The PDK used here is ASAP7 with modified .lib files: the timing, capacitance and power values were changed, while the .lef, .gds and wire RC files are unchanged. All results below are for the modified .lib, and differ from what the original PDK gives.

**config.mk**
```make
export PLATFORM = asap7
export DESIGN_NAME = scan_seq
export DESIGN_NICKNAME = d
export VERILOG_FILES = /design/src/rtl/scan_pkg.sv /design/src/rtl/scan_next_sel.sv /design/src/rtl/scan_seq.sv
export SDC_FILE = /design/constraint.sdc
export NUM_CORES = 1
export LEC_CHECK = 0
export ABC_AREA = 1
export BC_NLDM_LIB_FILES = /design/modified/asap7sc7p5t_AO_RVT_FF_nldm_211120.lib /design/modified/asap7sc7p5t_INVBUF_RVT_FF_nldm_220122.lib /design/modified/asap7sc7p5t_OA_RVT_FF_nldm_211120.lib /design/modified/asap7sc7p5t_SIMPLE_RVT_FF_nldm_211120.lib /design/modified/asap7sc7p5t_SEQ_RVT_FF_nldm_220123.lib
export BUFFER_PORTS_ARGS = -buffer_cell BUFx2_ASAP7_75t_R
export CAP_MARGIN = 30
export CORE_MARGIN = 1
export CORE_UTILIZATION = 40
export CORNER = BC
export CTS_CLUSTER_DIAMETER = 50
export CTS_CLUSTER_SIZE = 28
export DETAILED_ROUTE_END_ITERATION = 8
export PLACE_DENSITY = 0.56
export SETUP_SLACK_MARGIN = 30.0
export SLEW_MARGIN = 25
export SYNTH_ARGS = -nofsm -noshare
export SYNTH_HDL_FRONTEND = slang
export SYNTH_HIERARCHICAL = 1
export SYNTH_MINIMUM_KEEP_SIZE = 0
export SYNTH_SLANG_ARGS = --single-unit
export TNS_END_PERCENT = 5
```
**constraint.sdc**
```tcl
# times in ps, capacitances in fF
create_clock -name clk -period 630 [get_ports clk]
set_input_delay 63 -clock clk [delete_from_list [all_inputs] [get_ports clk]]
set_output_delay 63 -clock clk [all_outputs]
set_load 2 [all_outputs]
```
**src/rtl/scan_pkg.sv**
```systemverilog
// rtl/scan_pkg.sv - shared types and constants for the digit-scan sequencer
//
// Holds the scan FSM state type and the position/select widths used by
// scan_seq and scan_next_sel.
package scan_pkg;

    localparam int SCAN_POS   = 8;
    localparam int SCAN_SEL_W = 3;

    typedef enum logic [1:0] {
        IDLE  = 2'd0,
        BLANK = 2'd1,
        ON    = 2'd2
    } scan_state_t;

endpackage

```
**src/rtl/scan_next_sel.sv**
```systemverilog
// rtl/scan_next_sel.sv - combinational rotate-and-priority search for the next enabled position
//
// Ports:
//   cur       in  [2:0]  currently driven position
//   mask      in  [7:0]  position enables, bit i=1 means position i is scanned
//   from_zero in         1: search upward from position 0 (scan start)
//                        0: search upward from cur+1, modulo 8
//   nxt       out [2:0]  first enabled position found
//   wrap      out        search passed position 7 (nxt <= cur); never set when from_zero
module scan_next_sel
    import scan_pkg::*;
(
    input  logic [SCAN_SEL_W-1:0] cur,
    input  logic [SCAN_POS-1:0]   mask,
    input  logic                  from_zero,
    output logic [SCAN_SEL_W-1:0] nxt,
    output logic                  wrap
);

    logic [SCAN_SEL_W-1:0] base;
    logic [SCAN_SEL_W-1:0] idx;

    always_comb begin
        // Starting the search "after 7" makes the from-zero case the same
        // rotate as the normal advance.
        base = from_zero ? SCAN_SEL_W'(SCAN_POS - 1) : cur;
        idx  = base;
        nxt  = base;
        // Walk from the farthest offset down to the nearest so the nearest
        // enabled position overwrites the rest. Offset 8 truncates to base
        // itself, which covers the single-position case.
        for (int i = SCAN_POS; i >= 1; i--) begin
            idx = base + SCAN_SEL_W'(i);
            if (mask[idx]) begin
                nxt = idx;
            end
        end
        wrap = !from_zero && (nxt <= cur);
    end

endmodule

```
**src/rtl/scan_seq.sv**
```systemverilog
// rtl/scan_seq.sv - digit-scan sequencer driving a 3-to-8 active-low decoder
//
// Steps through the enabled positions of mask, holding each for div+1 cycles.
// Optional feature macro: SCAN_DEADTIME_EN adds DEAD_CYC blanking cycles
// (enb=1) ahead of every dwell.
//
// Ports:
//   clk        in            rising-edge clock
//   rst_n      in            asynchronous active-low reset
//   run        in            scan enable, level-sensitive
//   mask       in  [7:0]     position enables
//   div        in  [DIV_W-1:0] dwell length minus one, sampled on dwell entry
//   sel        out [2:0]     decoder select
//   enb        out           decoder disable, active-high
//   frame_done out           one-cycle pulse when sel wraps to the first enabled position
module scan_seq
    import scan_pkg::*;
#(
    parameter int DIV_W    = 16,
    parameter int DEAD_CYC = 4
) (
    input  logic                  clk,
    input  logic                  rst_n,
    input  logic                  run,
    input  logic [SCAN_POS-1:0]   mask,
    input  logic [DIV_W-1:0]      div,
    output logic [SCAN_SEL_W-1:0] sel,
    output logic                  enb,
    output logic                  frame_done
);

    // Named empty block that only exists for an out-of-range DEAD_CYC, so a
    // bad setting is visible in the elaborated hierarchy.
    if (DEAD_CYC < 1 || DEAD_CYC > 255) begin : g_dead_cyc_out_of_range
    end

    scan_state_t           state;
    logic [DIV_W-1:0]      dwell_cnt;
    logic [DIV_W-1:0]      div_q;
`ifdef SCAN_DEADTIME_EN
    logic [7:0]            dead_cnt;
`endif

    logic [SCAN_SEL_W-1:0] nxt;
    logic                  wrap;
    logic                  go;

    // Either condition dropping aborts the scan from any active state.
    assign go = run && (mask != '0);

    scan_next_sel u_next_sel (
        .cur       (sel),
        .mask      (mask),
        .from_zero (state == IDLE),
        .nxt       (nxt),
        .wrap      (wrap)
    );

    always_ff @(posedge clk or negedge rst_n) begin
        if (!rst_n) begin
            state      <= IDLE;
            sel        <= '0;
            enb        <= 1'b1;
            frame_done <= 1'b0;
            dwell_cnt  <= '0;
            div_q      <= '0;
`ifdef SCAN_DEADTIME_EN
            dead_cnt   <= '0;
`endif
        end else begin
            frame_done <= 1'b0;
            case (state)
                IDLE: begin
                    enb <= 1'b1;
                    if (go) begin
                        sel <= nxt;
`ifdef SCAN_DEADTIME_EN
                        state    <= BLANK;
                        dead_cnt <= '0;
`else
                        state     <= ON;
                        enb       <= 1'b0;
                        dwell_cnt <= '0;
                        div_q     <= div;
`endif
                    end
                end
`ifdef SCAN_DEADTIME_EN
                BLANK: begin
                    if (!go) begin
                        state <= IDLE;
                        enb   <= 1'b1;
                    end else if (dead_cnt == 8'(DEAD_CYC - 1)) begin
                        state     <= ON;
                        enb       <= 1'b0;
                        dwell_cnt <= '0;
                        div_q     <= div;
                    end else begin
                        dead_cnt <= dead_cnt + 8'd1;
                    end
                end
`endif
                ON: begin
                    if (!go) begin
                        state <= IDLE;
                        enb   <= 1'b1;
                    end else if (dwell_cnt == div_q) begin
                        // Equality compare: div all-ones gives 2^DIV_W cycles
                        // without the counter ever overflowing.
                        sel        <= nxt;
                        frame_done <= wrap;
`ifdef SCAN_DEADTIME_EN
                        state    <= BLANK;
                        enb      <= 1'b1;
                        dead_cnt <= '0;
`else
                        dwell_cnt <= '0;
                        div_q     <= div;
`endif
                    end else begin
                        dwell_cnt <= dwell_cnt + DIV_W'(1);
                    end
                end
                default: begin
                    state <= IDLE;
                    enb   <= 1'b1;
                end
            endcase
        end
    end

endmodule

```
**asap7_excerpts/config.mk**
```make
# From asap7/config.mk (excerpt)
# A value set with ?= is a default, which the design's own settings replace.
export DONT_USE_CELLS          = *x1p*_ASAP7* *xp*_ASAP7*
export DONT_USE_CELLS          += SDF* ICG*
export MIN_ROUTING_LAYER       ?= M2
export MIN_CLK_ROUTING_LAYER   ?= M4
export MAX_ROUTING_LAYER       ?= M7
```
**asap7_excerpts/tech.lef**
```lef
# From asap7/lef/asap7_tech_1x_201209.lef (excerpt)
LAYER M2
  TYPE ROUTING ;
  DIRECTION HORIZONTAL ;
  WIDTH 0.018 ;
  PITCH 0.045 0.036 ;
END M2
LAYER M3
  TYPE ROUTING ;
  DIRECTION VERTICAL ;
  PITCH 0.036 ;
  WIDTH 0.018 ;
END M3
LAYER M4
  TYPE ROUTING ;
  DIRECTION HORIZONTAL ;
  PITCH 0.048 ;
  WIDTH 0.024 ;
END M4
LAYER M5
  TYPE ROUTING ;
  DIRECTION VERTICAL ;
  PITCH 0.048 ;
  WIDTH 0.024 ;
END M5
LAYER M6
  TYPE ROUTING ;
  DIRECTION HORIZONTAL ;
  PITCH 0.064 ;
  WIDTH 0.032 ;
END M6
LAYER M7
  TYPE ROUTING ;
  DIRECTION VERTICAL ;
  PITCH 0.064 ;
  WIDTH 0.032 ;
  TYPE ROUTING ;
  DIRECTION VERTICAL ;
END M7
# From asap7/lef/asap7sc7p5t_28_R_1x_220121a.lef (excerpt)
SITE asap7sc7p5t
  CLASS CORE ;
  SIZE 0.054 BY 0.270 ;
END asap7sc7p5t
```
**asap7_excerpts/setRC.tcl**
```tcl
# From asap7/setRC.tcl (excerpt)
# Resistance in kohm and capacitance in fF, per um of wire. Final timing uses extracted values instead.
set_layer_rc -layer M2 -resistance 4.62311E-02 -capacitance 1.84542E-01
set_layer_rc -layer M3 -resistance 3.63251E-02 -capacitance 1.53955E-01
set_layer_rc -layer M4 -resistance 2.03083E-02 -capacitance 1.89434E-01
set_layer_rc -layer M5 -resistance 1.93005E-02 -capacitance 1.71593E-01
set_layer_rc -layer M6 -resistance 1.18619E-02 -capacitance 1.76146E-01
set_layer_rc -layer M7 -resistance 1.25311E-02 -capacitance 1.47030E-01
set_wire_rc -signal -resistance 3.23151E-02 -capacitance 1.73323E-01
set_wire_rc -clock -resistance 5.13971E-02 -capacitance 1.44549E-01
```
**asap7_excerpts/modified/cells.lib**
```liberty
/* modified .lib: these are not the original PDK's values */
/* An excerpt, not the whole library; the values are the modified ones that the flow read. Cells:
   for some kinds of gate, the type with the most total area after synthesis of run 1. It also
   covers part of the worst setup path after synthesis of run 1. Some of that path's arcs have their
   delay table, with only the index points near the path's slews and loads. Of an arc's conditions,
   only those that set its delay on the path are kept. Further tables are examples, with their first
   few index points only. Units and nominal conditions, the same in each file, are given once.
   Everything else is left out. */
/* /design/modified/asap7sc7p5t_AO_RVT_FF_nldm_211120.lib (modified) */
library (asap7sc7p5t_AO_RVT_FF_nldm_211120) {
  delay_model : table_lookup;
  capacitive_load_unit (1,ff);
  leakage_power_unit : "1pW";
  time_unit : "1ps";
  voltage_unit : "1V";
  input_threshold_pct_fall : 50;
  input_threshold_pct_rise : 50;
  nom_voltage : 0.77;
  output_threshold_pct_fall : 50;
  output_threshold_pct_rise : 50;
  slew_lower_threshold_pct_fall : 10;
  slew_lower_threshold_pct_rise : 10;
  slew_upper_threshold_pct_fall : 90;
  slew_upper_threshold_pct_rise : 90;
  lu_table_template (delay_template_7x7_x1) {
    variable_1 : input_net_transition;
    variable_2 : total_output_net_capacitance;
  }
  cell (AOI21x1_ASAP7_75t_R) {
    area : 0.11664;
    leakage_power () {
      value : 113.918;
    }
    pin (Y) {
      direction : output;
      function : "(!A1 * !B) + (!A2 * !B)";
      timing () {
        related_pin : "A2";
        timing_sense : negative_unate;
        timing_type : combinational;
        cell_rise (delay_template_7x7_x1) {
          index_1 ("10, 20");
          index_2 ("0.36, 0.72, 1.44, 2.88");
          values ( \
            "6.83368, 7.7224, 9.38326, 12.6375", \
            "8.26754, 9.31436, 11.2333, 14.7514" \
          );
        }
      }
    }
    pin (A1) {
      direction : input;
      capacitance : 1.31418;
    }
    pin (A2) {
      direction : input;
      capacitance : 1.15516;
    }
    pin (B) {
      direction : input;
      capacitance : 1.31612;
    }
  }
}
/* /design/modified/asap7sc7p5t_INVBUF_RVT_FF_nldm_220122.lib (modified) */
library (asap7sc7p5t_INVBUF_RVT_FF_nldm_211120) {
  lu_table_template (delay_template_7x7_x1) {
    variable_1 : input_net_transition;
    variable_2 : total_output_net_capacitance;
  }
  cell (BUFx4f_ASAP7_75t_R) {
    area : 0.11664;
    leakage_power () {
      value : 196.571;
    }
    pin (Y) {
      direction : output;
      function : "A";
    }
    pin (A) {
      direction : input;
      capacitance : 1.10085;
    }
  }
  cell (BUFx6f_ASAP7_75t_R) {
    area : 0.1458;
    pin (Y) {
      direction : output;
      function : "A";
      timing () {
        related_pin : "A";
        timing_sense : positive_unate;
        timing_type : combinational;
        cell_rise (delay_template_7x7_x1) {
          index_1 ("40, 80");
          index_2 ("5.76, 11.52");
          values ( \
            "22.5733, 25.871", \
            "27.6428, 31.0506" \
          );
        }
      }
    }
    pin (A) {
      direction : input;
      capacitance : 1.34649;
    }
  }
  cell (INVx1_ASAP7_75t_R) {
    area : 0.04374;
    leakage_power () {
      value : 59.3615;
    }
    pin (Y) {
      direction : output;
      function : "!A";
    }
    pin (A) {
      direction : input;
      capacitance : 0.635856;
    }
  }
  cell (INVx8_ASAP7_75t_R) {
    area : 0.1458;
    pin (Y) {
      direction : output;
      function : "!A";
      timing () {
        related_pin : "A";
        timing_sense : negative_unate;
        timing_type : combinational;
        cell_rise (delay_template_7x7_x1) {
          index_1 ("40, 80");
          index_2 ("5.76, 11.52");
          values ( \
            "15.9992, 21.5454", \
            "21.3707, 28.9713" \
          );
        }
      }
    }
    pin (A) {
      direction : input;
      capacitance : 4.76289;
    }
  }
}
/* /design/modified/asap7sc7p5t_OA_RVT_FF_nldm_211120.lib (modified) */
library (asap7sc7p5t_OA_RVT_FF_nldm_211120) {
  lu_table_template (delay_template_7x7_x1) {
    variable_1 : input_net_transition;
    variable_2 : total_output_net_capacitance;
  }
  power_lut_template (power_template_7x7_x1) {
    variable_1 : input_transition_time;
    variable_2 : total_output_net_capacitance;
  }
  cell (OAI21x1_ASAP7_75t_R) {
    area : 0.11664;
    leakage_power () {
      value : 114.468;
    }
    pin (Y) {
      direction : output;
      function : "(!A1 * !A2) + (!B)";
      timing () {
        related_pin : "B";
        timing_sense : negative_unate;
        timing_type : combinational;
        when : "(!A1 * A2)";
        cell_fall (delay_template_7x7_x1) {
          index_1 ("10, 20");
          index_2 ("0.72, 1.44");
          values ( \
            "8.17332, 9.83561", \
            "10.1534, 12.3258" \
          );
        }
      }
      internal_power () {
        related_pin : "B";
        when : "(!A1 * A2)";
        rise_power (power_template_7x7_x1) {
          index_1 ("5, 10, 20");
          index_2 ("0.72, 1.44");
          values ( \
            "0.331765, 0.33818", \
            "0.324079, 0.32795", \
            "0.324171, 0.327109" \
          );
        }
      }
    }
    pin (A1) {
      direction : input;
      capacitance : 0.929407;
    }
    pin (A2) {
      direction : input;
      capacitance : 0.80919;
    }
    pin (B) {
      direction : input;
      capacitance : 1.03417;
    }
  }
}
/* /design/modified/asap7sc7p5t_SIMPLE_RVT_FF_nldm_211120.lib (modified) */
library (asap7sc7p5t_SIMPLE_RVT_FF_nldm_250407) {
  lu_table_template (delay_template_7x7) {
    variable_1 : input_net_transition;
    variable_2 : total_output_net_capacitance;
  }
  power_lut_template (power_template_7x7) {
    variable_1 : input_transition_time;
    variable_2 : total_output_net_capacitance;
  }
  cell (AND2x2_ASAP7_75t_R) {
    area : 0.08748;
    cell_leakage_power : 158.104;
    leakage_power () {
      value : 158.104;
    }
    pin (Y) {
      direction : output;
      function : "(A * B)";
      timing () {
        related_pin : "A";
        timing_sense : positive_unate;
        timing_type : combinational;
        cell_rise (delay_template_7x7) {
          index_1 ("10, 20");
          index_2 ("1.44, 2.88");
          values ( \
            "13.9181, 16.15", \
            "15.4723, 17.7161" \
          );
        }
      }
      internal_power () {
        related_pin : "B";
        rise_power (power_template_7x7) {
          index_1 ("5, 10, 20");
          index_2 ("1.44, 2.88, 5.76");
          values ( \
            "0.433106, 0.447569, 0.461489", \
            "0.426557, 0.439198, 0.454528", \
            "0.418315, 0.426134, 0.442554" \
          );
        }
      }
    }
    pin (A) {
      direction : input;
      capacitance : 0.492008;
    }
    pin (B) {
      direction : input;
      capacitance : 0.502;
    }
  }
  cell (NAND2x1_ASAP7_75t_R) {
    area : 0.08748;
    cell_leakage_power : 137.283;
    leakage_power () {
      value : 137.283;
    }
    pin (Y) {
      direction : output;
      function : "(!A) + (!B)";
      timing () {
        related_pin : "A";
        timing_sense : negative_unate;
        timing_type : combinational;
        cell_rise (delay_template_7x7) {
          index_1 ("5, 10");
          index_2 ("0.72, 1.44, 2.88");
          values ( \
            "12.1753, 15.3188, 21.4294", \
            "14.7485, 17.9109, 24.0631" \
          );
        }
      }
    }
    pin (A) {
      direction : input;
      capacitance : 1.17609;
    }
    pin (B) {
      direction : input;
      capacitance : 1.1778;
    }
  }
  cell (NOR2x1_ASAP7_75t_R) {
    area : 0.08748;
    cell_leakage_power : 73.8554;
    leakage_power () {
      value : 73.8554;
    }
    pin (Y) {
      direction : output;
      function : "(!A * !B)";
    }
    pin (A) {
      direction : input;
      capacitance : 1.08944;
    }
    pin (B) {
      direction : input;
      capacitance : 1.10419;
    }
  }
  cell (NOR2x2_ASAP7_75t_R) {
    area : 0.1458;
    pin (Y) {
      direction : output;
      function : "(!A * !B)";
      timing () {
        related_pin : "B";
        timing_sense : negative_unate;
        timing_type : combinational;
        cell_fall (delay_template_7x7) {
          index_1 ("10, 20");
          index_2 ("11.52, 23.04, 46.08");
          values ( \
            "25.9949, 43.9198, 79.5904", \
            "30.1631, 48.1492, 83.8701" \
          );
        }
      }
    }
    pin (A) {
      direction : input;
      capacitance : 2.10831;
    }
    pin (B) {
      direction : input;
      capacitance : 2.22658;
    }
  }
  cell (OR2x2_ASAP7_75t_R) {
    area : 0.08748;
    cell_leakage_power : 103.595;
    leakage_power () {
      value : 103.595;
    }
    pin (Y) {
      direction : output;
      function : "(A) + (B)";
      timing () {
        related_pin : "A";
        timing_sense : positive_unate;
        timing_type : combinational;
        cell_rise (delay_template_7x7) {
          index_1 ("5, 10");
          index_2 ("1.44, 2.88");
          values ( \
            "19.8543, 23.1282", \
            "22.0237, 25.2891" \
          );
        }
      }
    }
    pin (A) {
      direction : input;
      capacitance : 0.528189;
    }
    pin (B) {
      direction : input;
      capacitance : 0.526279;
    }
  }
  cell (TIEHIx1_ASAP7_75t_R) {
    area : 0.04374;
    cell_leakage_power : 1.58267;
    leakage_power () {
      value : 1.58267;
    }
    pin (H) {
      direction : output;
      function : "1";
    }
  }
  cell (XOR2x2_ASAP7_75t_R) {
    area : 0.16038;
    cell_leakage_power : 182.955;
    leakage_power () {
      value : 182.955;
    }
    pin (Y) {
      direction : output;
      function : "(A * !B) + (!A * B)";
      timing () {
        related_pin : "A";
        timing_sense : non_unate;
        timing_type : combinational;
        cell_rise (delay_template_7x7) {
          index_1 ("5, 10");
          index_2 ("1.44, 2.88, 5.76");
          values ( \
            "38.727, 43.0612, 50.4393", \
            "41.187, 45.5281, 52.9048" \
          );
        }
      }
    }
    pin (A) {
      direction : input;
      capacitance : 1.00578;
    }
    pin (B) {
      direction : input;
      capacitance : 1.09256;
    }
  }
}
/* /design/modified/asap7sc7p5t_SEQ_RVT_FF_nldm_220123.lib (modified) */
library (asap7sc7p5t_SEQ_RVT_FF_nldm_220123) {
  lu_table_template (delay_template_7x7) {
    variable_1 : input_net_transition;
    variable_2 : total_output_net_capacitance;
  }
  power_lut_template (passive_power_template_7x1) {
    variable_1 : input_transition_time;
  }
  cell (DFFASRHQNx1_ASAP7_75t_R) {
    area : 0.37908;
    leakage_power () {
      value : 247.872;
    }
    pin (QN) {
      direction : output;
      function : "IQN";
      timing () {
        related_pin : "CLK";
        timing_sense : non_unate;
        timing_type : rising_edge;
        cell_fall (delay_template_7x7) {
          index_1 ("5, 10");
          index_2 ("0.72, 1.44");
          values ( \
            "38.7137, 42.8671", \
            "40.3379, 44.4966" \
          );
        }
      }
    }
    pin (CLK) {
      direction : input;
      capacitance : 0.357238;
      internal_power () {
        when : "(!D * !RESETN * !SETN * !QN)";
        rise_power (passive_power_template_7x1) {
          index_1 ("5, 10");
          values ( \
            "0.28767, 0.283508" \
          );
        }
      }
    }
    pin (D) {
      direction : input;
      capacitance : 0.442635;
    }
    pin (RESETN) {
      direction : input;
      capacitance : 0.570065;
    }
    pin (SETN) {
      direction : input;
      capacitance : 0.826767;
    }
    ff (IQN,IQNN) {
      clear : "!SETN";
      clocked_on : "CLK";
      next_state : "!D";
      preset : "!RESETN";
    }
  }
}
```
# results with the modified .lib
## Use of the excerpt's cells after synthesis of run 1

Cells by type:

| cell | number | total area (µm²) |
|---|---|---|
| DFFASRHQNx1 | 38 | 14.405 |
| OAI21x1 | 89 | 10.381 |
| AND2x2 | 51 | 4.461 |
| NOR2x1 | 45 | 3.937 |
| INVx1 | 82 | 3.587 |
| AOI21x1 | 24 | 2.799 |
| BUFx4f | 5 | 0.583 |
| BUFx6f | 4 | 0.583 |
| XOR2x2 | 3 | 0.481 |
| NAND2x1 | 4 | 0.350 |
| NOR2x2 | 2 | 0.292 |
| OR2x2 | 3 | 0.262 |
| INVx8 | 1 | 0.146 |
| TIEHIx1 | 1 | 0.044 |
| other types (16) | 86 | 9.098 |
| all cells | 438 | 51.409 |

## Slew, load and delay along the worst setup path after synthesis of run 1

No wires, ideal clock.

| start of the path | value |
|---|---|
| path kind | register -> register |
| launch clock arrival | 0.0 ps |

Arc by arc:

| cell | timing arc | edges | slew at the input (ps) | fanout | load (fF) | cell delay (ps) |
|---|---|---|---|---|---|---|
| DFFASRHQNx1 | CLK to QN | rise to fall | 0.0 | 1 | 0.64 | 36.6 |
| INVx1 | A to Y | fall to rise | 14.6 | 3 | 4.38 | 25.4 |
| BUFx6f | A to Y | rise to rise | 40.1 | 8 | 8.64 | 24.2 |
| NOR2x2 | B to Y | rise to fall | 14.2 | 8 | 12.51 | 29.3 |
| INVx8 | A to Y | fall to rise | 58.9 | 8 | 7.58 | 20.6 |
| OAI21x1 | A2 to Y | rise to fall | 25.3 | 7 | 5.30 | 20.3 |
| AND2x4 | A to Y | fall to fall | 31.0 | 2 | 1.73 | 18.8 |
| OAI21x1 | A2 to Y | fall to rise | 5.8 | 5 | 3.74 | 16.3 |
| AND2x2 | B to Y | rise to rise | 28.6 | 1 | 0.81 | 17.0 |
| OAI21x1 | A2 to Y | rise to fall | 6.4 | 1 | 0.81 | 6.9 |
| OAI21x1 | A2 to Y | fall to rise | 12.8 | 1 | 0.49 | 9.1 |
| AND2x2 | A to Y | rise to rise | 10.5 | 1 | 0.81 | 13.0 |
| OAI21x1 | A2 to Y | rise to fall | 5.9 | 1 | 1.16 | 7.6 |
| AOI21x1 | A2 to Y | fall to rise | 10.9 | 2 | 1.67 | 10.1 |
| OAI21x1 | B to Y | rise to fall | 16.6 | 1 | 1.16 | 10.7 |
| AOI21x1 | A2 to Y | fall to rise | 12.8 | 1 | 0.53 | 7.7 |
| AND4x2 | C to Y | rise to rise | 8.7 | 1 | 0.44 | 21.6 |

| end of the path | value |
|---|---|
| data arrival time | 295.3 ps |
| data required time | 614.3 ps |
| path slack | 319.1 ps |

# results with the modified .lib
==> out/qor.txt, run 1 <==
unrepaired setup endpoints after global routing: no
Worst Hold Slack: 28.7 ps
synthesized flop and latch total: 38
detailed-route via count: 3,691
Internal Power: 191 uW
die area: 178 um^2
grt total ovfl: 0
Post-CTS Resized: 0
yosys warns: 33
post-route minimum period: 377 ps
Combinational Power Share: 64.0%
PortBufs: 31
Post-Place Setup Slack: 259 ps
Final Cycle Share: 59.9%
Hold Crit Start: div[15]
commonest non-fill, non-tap cell in the layout: OAI21x1
final setup fails: 0
synth-to-layout area growth: 12.0%
CTS Sinks: 38
Non-Filler Instances: 586
clock power share: 15.2%
Post-DP HPWL: 777 um
Die W: 13.3 um
initial core utilization: 41.1%
Synth Area per Inst: 0.117 um^2
critical path arrival: 410 ps
most frequent CP cell: OAI21x1
post-route ant nets: 0
sequential area share after synthesis: 28.0%
Psw: 187 uW
worst-path fanout max: 16
Hold Crit Class: input port to flop
largest net degree at the start of global routing: 39
maximum VDD drop: 2900 uV
dpl cells: 578
TritonCTS clock tree: built
Max Cap Viol: 0
outcome: finished, final reports clean
crit path kind: flop to flop
Reg clk slew, reported paths: 17 ps
Switching Share: 49.4%
post-synth cell types: 30
# diodes: 0
r2r startpoint: state[1]
Leakage: 0.0413 uW
worst path cell trace: NOR2x2 -> INVx8 -> OAI21x1 -> INVx1 -> OAI21x1 -> NAND2x1 -> AND2x2 -> INVx3 -> OAI21x1 -> AOI21x1 -> OAI21x1 -> OAI21x1 -> AOI21x1 -> AND4x2
Worst-Margin Slew: 167 ps
PwrDens: 6570 nW/um^2
Die H: 13.3 um
layout cell share with drive strength beyond 1: 24.8%
sequential power share: 20.8%
async set-reset flop share out of synthesis: 100%
setup ws final: 253 ps
CP Data Required Time: 662 ps
reg2reg setup slack: 253 ps
Relative slew margins: 48.0%
Fmax achieved: 2.65 GHz
Syn Inst Count: 438
WHS Endpoint: div_q[15]
setup_tns: 0 ps
GRT Util Overall: 6.99%
first-pass GRT wire length: 1630 um
Final #Nets: 530
Slew Limit Fails: 0
Cell Area, Synth: 51.4 um^2
clock buffer count from CTS: 5
DRC: 0
number of fill cells: 718
# H-tree levels: 2
commonest cells after routing, fill and taps aside: OAI21x1, INVx1, AND2x2
CP Capture Type: flop
FP Rows: 41
drt pass-1 iters: 3
WHS Path Cells: 3
initial DRC count: 48
area of the multi-input gates: 31.3 um^2
Longest Clk Path Bufs: 2
Storage cell area: 14.4 um^2
crit-path max cell delay: 94 ps
core area: 125 um^2
post-DR vias/cell: 6.30
ys flop type: DFFASRHQNx1
worst clock skew: 2.59 ps
Worst path slowest cell: DFFASRHQNx1
Final Hold Vio Count: 0
capturing point of the worst reg2reg path: frame_done
Overall Power: 378 uW
Clock Latency Late Sink: 45 ps
io pins: 32
DR WL/cell: 1.67 um
Post-CTS Setup Inserts: 0
clk root buf: BUFx4
FF-to-FF path depth: 14
Critical Path Start Type: flop
gpl congestion: 0.512
final WL: 977 um
cts hold-fix bufs: 0
vias in the first global route: 3,576
-- kinds of logic (layout without fill, tap and decap cells) --
group | after synthesis | in the layout | share of synthesized area (%)
AO/OA/AOI/OAI | 152 | 152 | 34.9
AND/OR/NAND/NOR | 141 | 141 | 25.0
buffers and inverters | 103 | 132 | 11.1
flip-flops | 38 | 38 | 28.0
XOR/XNOR | 3 | 3 | 0.936
other | 1 | 38 | 0.0851
-- power by group through the flow --
stage,clock [uW],combinational (uW),sequential [uW]
global placement,0,242,80.3
floorplan,0,218,78.8
detailed placement,0,243,80.5
global route,61.5,257,79.7
finish,57.6,242,78.7
CTS,58.8,243,78.9
-- final cells by class --
type	instances	share of cell area (%)
clock buffers	8	1.54
well taps	82	4.15
multi-input cells	296	54.3
tie cells	38	2.89
inverters	89	7.16
repair buffers	35	4.94
flip-flops and latches	38	25.0
-- sequential cells by signal (all words and copies together), names as in the netlist --
name / cells
enb: 1
frame_done: 1
sel: 3
div_q: 16
dwell_cnt: 16
state: 1
-- cells in the mapped netlist (2+ instances only) --
cell type | count | area [um^2]
AND3x1 | 26 | 2.27
BUFx6f | 4 | 0.583
AND2x4 | 6 | 0.875
INVx1 | 82 | 3.59
AOI22x1 | 5 | 0.729
NOR2x2 | 2 | 0.292
AND4x1 | 3 | 0.306
BUFx4f | 5 | 0.583
NOR2x1 | 45 | 3.94
OA21x2 | 6 | 0.612
OAI21x1 | 89 | 10.4
AO21x1 | 15 | 1.31
OR2x2 | 3 | 0.262
INVx2 | 4 | 0.233
DFFASRHQNx1 | 38 | 14.4
AND2x2 | 51 | 4.46
XOR2x2 | 3 | 0.481
BUFx3 | 2 | 0.175
AOI21x1 | 24 | 2.80
AOI211x1 | 2 | 0.350
OAI22x1 | 8 | 1.17
NAND2x1 | 4 | 0.350
AO31x2 | 2 | 0.467
BUFx2 | 3 | 0.219
-- worst max-delay path, delay by kind of cell, from the launching register on --
kind | cells | cell delay, ps
AND/OR/NAND/NOR | 4 | 130
flip-flops | 1 | 94
AO/OA/AOI/OAI | 7 | 85
buffers and inverters | 3 | 49
-- per-stage QoR --
step | util, % | cell area [um^2]
2_1_floorplan | - | 53.0
3_3_place_gp | 44.9 | 56.1
3_5_place_dp | 45.4 | 56.7
4_1_cts | 46.1 | 57.6
5_1_grt | 46.1 | 57.6
6_report | 46.1 | 57.6
-- layer usage --
metal	wire length (um)	share of wire, %	global-route usage [%]
M2	396	41	15.7
M3	496	51	14.9
M4	48	4.9	1.12
M5	36	3.7	2.30
M6	0	0	0
M7	0	0	0
-- worst max path at each step --
stage / startpoint / end / slack [ps] / cells after the start
2_1_floorplan: sel[0] / frame_done / 319 / 16
4_1_cts: state[1] / frame_done / 257 / 14
5_1_grt: state[1] / frame_done / 237 / 14
3_5_place_dp: state[1] / frame_done / 259 / 14
6_report: state[1] / frame_done / 253 / 14
3_3_place_gp: state[1] / frame_done / 260 / 14
Note: power is estimated with default switching activity, not from simulation.
==> inputs of run 2 (changes only) <==
==> constraint.sdc (replaced) <==
# times in ps, capacitances in fF
create_clock -name clk -period 360 [get_ports clk]
set_input_delay 36 -clock clk [delete_from_list [all_inputs] [get_ports clk]]
set_output_delay 36 -clock clk [all_outputs]
set_load 2 [all_outputs]
# results with the modified .lib
==> run 2 against run 1 <==
Against the previous run: combinational power increased by 79%; non-clock buffer count increased by 6; global-route usage increased by 0.16 points; power increased by 72%; fmax increased by 20%; sequential share of layout area decreased by 0.10 points; clock skew increased by 0.12 ps; final cell count increased by 0.68%; die area unchanged; largest cell class unchanged.
==> out/qor.txt, run 2 (synthesized netlist as in run 1, its figures left out) <==
Leakage: 0.0415 uW
io pins: 32
initial core utilization: 41.1%
Switching Share: 50.6%
Clock Latency Late Sink: 45 ps
CP Capture Type: flop
maximum VDD drop: 4700 uV
post-DR vias/cell: 6.37
FP Rows: 41
crit path kind: flop to flop
Combinational Power Share: 66.3%
Final #Nets: 536
Critical Path Start Type: flop
gpl congestion: 0.510
PwrDens: 11,300 nW/um^2
post-route ant nets: 0
clk root buf: BUFx4
post-route minimum period: 314 ps
routed wl M4: 46 um
final setup fails: 0
Die W: 13.3 um
GRT Util Overall: 7.15%
DR WL/cell: 1.68 um
CP Data Required Time: 392 ps
routed wl M3: 489 um
commonest non-fill, non-tap cell in the layout: OAI21x1
Longest Clk Path Bufs: 2
reg2reg setup slack: 46 ps
sequential power share: 21.2%
drt pass-1 iters: 3
TritonCTS clock tree: built
Reg clk slew, reported paths: 16 ps
# H-tree levels: 2
dpl cells: 584
die area: 178 um^2
Fmax achieved: 3.18 GHz
core area: 125 um^2
r2r startpoint: sel[0]
Max Cap Viol: 0
Hold Crit Class: input port to flop
Worst Hold Slack: 2.19 ps
DRC: 0
Worst-Margin Slew: 155 ps
outcome: finished, final reports clean
Relative slew margins: 51.5%
commonest cells after routing, fill and taps aside: OAI21x1, INVx1, AND2x2
Final Hold Vio Count: 0
largest net degree at the start of global routing: 39
Internal Power: 322 uW
WHS Path Cells: 3
layout cell share with drive strength beyond 1: 26.0%
clock power share: 12.6%
setup_tns: 0 ps
Non-Filler Instances: 590
detailed-route via count: 3,757
worst-path fanout max: 8
PortBufs: 31
Die H: 13.3 um
vias in the first global route: 3,541
cts hold-fix bufs: 0
Post-DP HPWL: 790 um
CTS Sinks: 38
worst clock skew: 2.71 ps
clock buffer count from CTS: 5
Slew Limit Fails: 0
wl on M2: 421 um
FF-to-FF path depth: 15
capturing point of the worst reg2reg path: frame_done
synth-to-layout area growth: 12.5%
initial DRC count: 59
Hold Crit Start: div[12]
Psw: 330 uW
unrepaired setup endpoints after global routing: no
Final Cycle Share: 87.2%
final core occ: 46.3%
cell area after layout: 57.8 um^2
first-pass GRT wire length: 1670 um
placed standard-cell area: 57.1 um^2
final WL: 993 um
critical path arrival: 346 ps
grt total ovfl: 0
biggest regs: div_q x16, dwell_cnt x16, sel x3
# diodes: 0
WHS Endpoint: div_q[12]
==> run 2: cell count changes in the layout (fill, tap and decap cells not counted), sizes merged <==
cell	delta
BUF	+4
==> run 2: layout make-up <==
cell class / instances / area, um^2
Tap cell: 82 / 2.39
Tie cell: 38 / 1.66
Timing Repair Buffer: 41 / 3.25
Clock buffer: 6 / 0.627
Sequential cell: 38 / 14.4
Fill cell: 719 / 67.1
Multi-Input combinational cell: 296 / 31.3
Inverter: 89 / 4.16
==> run 2: repair_timing <==
item,in CTS,in global routing
resized for setup,0,3
setup endpoints to repair,0,1
setup buffers,0,0
==> run 2: worst max path at each step <==
stage	startpoint	endpoint	slack [ps]	cells after the start
6_report	sel[0]	frame_done	46	15
5_1_grt	sel[0]	frame_done	32	15
4_1_cts	sel[1]	frame_done	35	14
3_5_place_dp	sel[1]	frame_done	36	14
3_3_place_gp	sel[1]	frame_done	39	14
2_1_floorplan	sel[0]	frame_done	49	16
==> run 2: critical path: stages (launching register included) <==
cell         delay, ps
DFFASRHQNx1         42
INVx1               25
NOR2x2              41
INVx8               22
OAI21x1             22
AND2x4              21
OAI21x1             17
AND2x2              18
OAI21x1              7
OAI21x1              9
AND2x2              13
OAI21x1              8
AOI21x1             10
OAI21x1             11
AOI21x1              8
AND4x2              22
==> run 2: per-layer routing <==
layer  up-vias  share of wire, %  GRT usage [%]
M7           -                 0              0
M6           0                 0              0
M5           0               3.6           2.16
M4          28               4.6           1.14
M3         140                49           14.5
M2        2075                42           17.1
M1        1514                 -              -
==> run 2: power by group through the flow <==
stage          Sequential (uW)  Clock, uW  Combinational [uW]
3_5_place_dp               140          0                 432
5_1_grt                    139       88.1                 459
3_3_place_gp               140          0                 430
6_report                   138       81.9                 432
4_1_cts                    137       83.9                 433
2_1_floorplan              138          0                 381
==> run 2: through the flow <==
step                worst slack [ps]  total power (uW)
floorplan                       49.1               518
global placement                38.6               570
detailed placement              36.3               572
CTS                             34.9               654
global route                    32.4               687
finish                          46.0               652
==> inputs of run 3 (changes only) <==
--- a/config.mk
+++ b/config.mk
@@ -10,14 +10,14 @@
 export BUFFER_PORTS_ARGS = -buffer_cell BUFx2_ASAP7_75t_R
 export CAP_MARGIN = 30
 export CORE_MARGIN = 1
-export CORE_UTILIZATION = 40
+export CORE_UTILIZATION = 39
 export CORNER = BC
 export CTS_CLUSTER_DIAMETER = 50
 export CTS_CLUSTER_SIZE = 28
 export DETAILED_ROUTE_END_ITERATION = 8
-export PLACE_DENSITY = 0.56
+export PLACE_DENSITY = 0.55
 export SETUP_SLACK_MARGIN = 30.0
-export SLEW_MARGIN = 25
+export SLEW_MARGIN = 10
 export SYNTH_ARGS = -nofsm -noshare
 export SYNTH_HDL_FRONTEND = slang
 export SYNTH_HIERARCHICAL = 1
==> constraint.sdc (replaced) <==
# times in ps, capacitances in fF
create_clock -name clk -period 360 [get_ports clk]
set_input_delay 36 -clock clk [delete_from_list [all_inputs] [get_ports clk]]
set_output_delay 36 -clock clk [all_outputs]
set_load 0.5 [all_outputs]
# results with the modified .lib
==> run 3 against run 2 <==
Against the previous run: first-iteration DRC count is 10% lower; critical path type unchanged; die area is 2.2% higher; critical endpoint unchanged; clock power is 20% higher; wire length rose by 0.81%; setup slack worse by 1.2 ps; global-route usage decreased by 0.12 points.
==> out/qor.txt, run 3 (synthesized netlist as in run 1, its figures left out) <==
Longest Clk Path Bufs: 2
cell area after layout: 58.3 um^2
core area: 130 um^2
Clock Latency Late Sink: 46 ps
gpl congestion: 0.521
Hold Crit Start: div[2]
outcome: finished, final reports clean
largest net degree at the start of global routing: 39
cts hold-fix bufs: 0
PortBufs: 31
CP Data Required Time: 393 ps
unrepaired setup endpoints after global routing: no
clock buffer count from CTS: 5
initial core utilization: 39.6%
Critical Path Start Type: flop
critical path arrival: 349 ps
crit path kind: flop to flop
commonest non-fill, non-tap cell in the layout: OAI21x1
PwrDens: 11,500 nW/um^2
maximum VDD drop: 3540 uV
synth-to-layout area growth: 13.4%
placed standard-cell area: 56.9 um^2
post-DR vias/cell: 6.42
WHS Path Cells: 3
grt total ovfl: 0
detailed-route via count: 3,818
biggest regs: div_q x16, dwell_cnt x16, sel x3
Storage cell area: 14.4 um^2
Reg clk slew, reported paths: 17 ps
area of the multi-input gates: 31.3 um^2
Post-Place Setup Slack: 37.9 ps
die area: 182 um^2
reg2reg setup slack: 45 ps
first-pass GRT wire length: 1660 um
capturing point of the worst reg2reg path: frame_done
# diodes: 0
Die H: 13.5 um
Hold Crit Class: input port to flop
Final Cycle Share: 87.6%
post-route minimum period: 315 ps
layout cell share with drive strength beyond 1: 26.4%
Fmax achieved: 3.17 GHz
drt pass-1 iters: 2
GRT Util Overall: 7.03%
Final #Nets: 537
Relative slew margins: 59.7%
vias in the first global route: 3,540
WHS Endpoint: div_q[2]
initial DRC count: 53
final setup fails: 0
r2r startpoint: sel[2]
Max Cap Viol: 0
worst-path fanout max: 8
Leakage: 0.0419 uW
DR WL/cell: 1.68 um
Die W: 13.5 um
CP Capture Type: flop
FF-to-FF path depth: 14
Worst Hold Slack: 2.35 ps
Worst-Margin Slew: 129 ps
Post-DP HPWL: 772 um
TritonCTS clock tree: built
clk root buf: BUFx4
commonest cells after routing, fill and taps aside: OAI21x1, INVx1, AND2x2
Final Hold Vio Count: 0
final WL: 1000 um
worst clock skew: 2.86 ps
setup_tns: 0 ps
final core occ: 44.9%
post-route ant nets: 0
FP Rows: 42
CTS Sinks: 38
# H-tree levels: 2
setup ws final: 44.8 ps
Slew Limit Fails: 0
io pins: 32
number of fill cells: 719
DRC: 0
[run 3: changes by cell type in the layout (fill, tap and decap cells not counted)]
cell and delta:
BUFx10 +1, BUFx5 +2
[run 3: final cells by class]
type,instances,area share [%]
Tap cell,84,4.20
Sequential cell,38,24.7
Tie cell,38,2.85
Inverter,89,7.13
Timing Repair Buffer,42,5.93
Multi-Input combinational cell,296,53.7
Clock buffer,8,1.47
[run 3: worst max path at each step]
stage / start / end / slack, ps / depth (start not counted)
after floorplan: state[1] / frame_done / 56 / 14
after global placement: sel[1] / frame_done / 38 / 14
after detailed placement: state[1] / frame_done / 38 / 14
after CTS: state[1] / frame_done / 37 / 14
after global routing: sel[2] / frame_done / 36 / 14
final: sel[2] / frame_done / 45 / 14
[run 3: repair_timing]
item	in CTS	in global routing
resized for setup	0	3
setup buffers	0	4
endpoints found under the setup margin	0	3
[run 3: where the power goes]
| part | total (uW) | internal, uW | switching (uW) | leakage (uW) |
|---|---|---|---|---|
| sequential | 137 | 120 | 17.2 | 0.00537 |
| clock | 98.5 | 54.6 | 43.9 | 0.000762 |
| combinational | 434 | 167 | 268 | 0.0358 |
[run 3: per-stage QoR]
stage               power, uW  std cells
floorplan                 515        475
global placement          566        582
detailed placement        568        583
CTS                       666        591
global route              703        595
finish                    670        595
[run 3: per-layer routing]
metal  wire (um)  vias up  track usage, %
M1             -     1518               -
M2           409     2137            15.9
M3           512      135            15.0
M4            46       28            1.26
M5            32        0            1.94
M6             0        0               0
M7             0        -               0
[run 3: critical path, stage by stage (launching register included)]
cell and delay, ps:
DFFASRHQNx1 42, INVx1 41, NOR2x1 34, AO21x1 29, INVx1 23, AOI21x1 16
NOR2x2 19, OAI21x1 11, OAI21x1 9, AND2x2 13, OAI21x1 8, AOI21x1 10
OAI21x1 11, AOI21x1 8, AND4x2 22
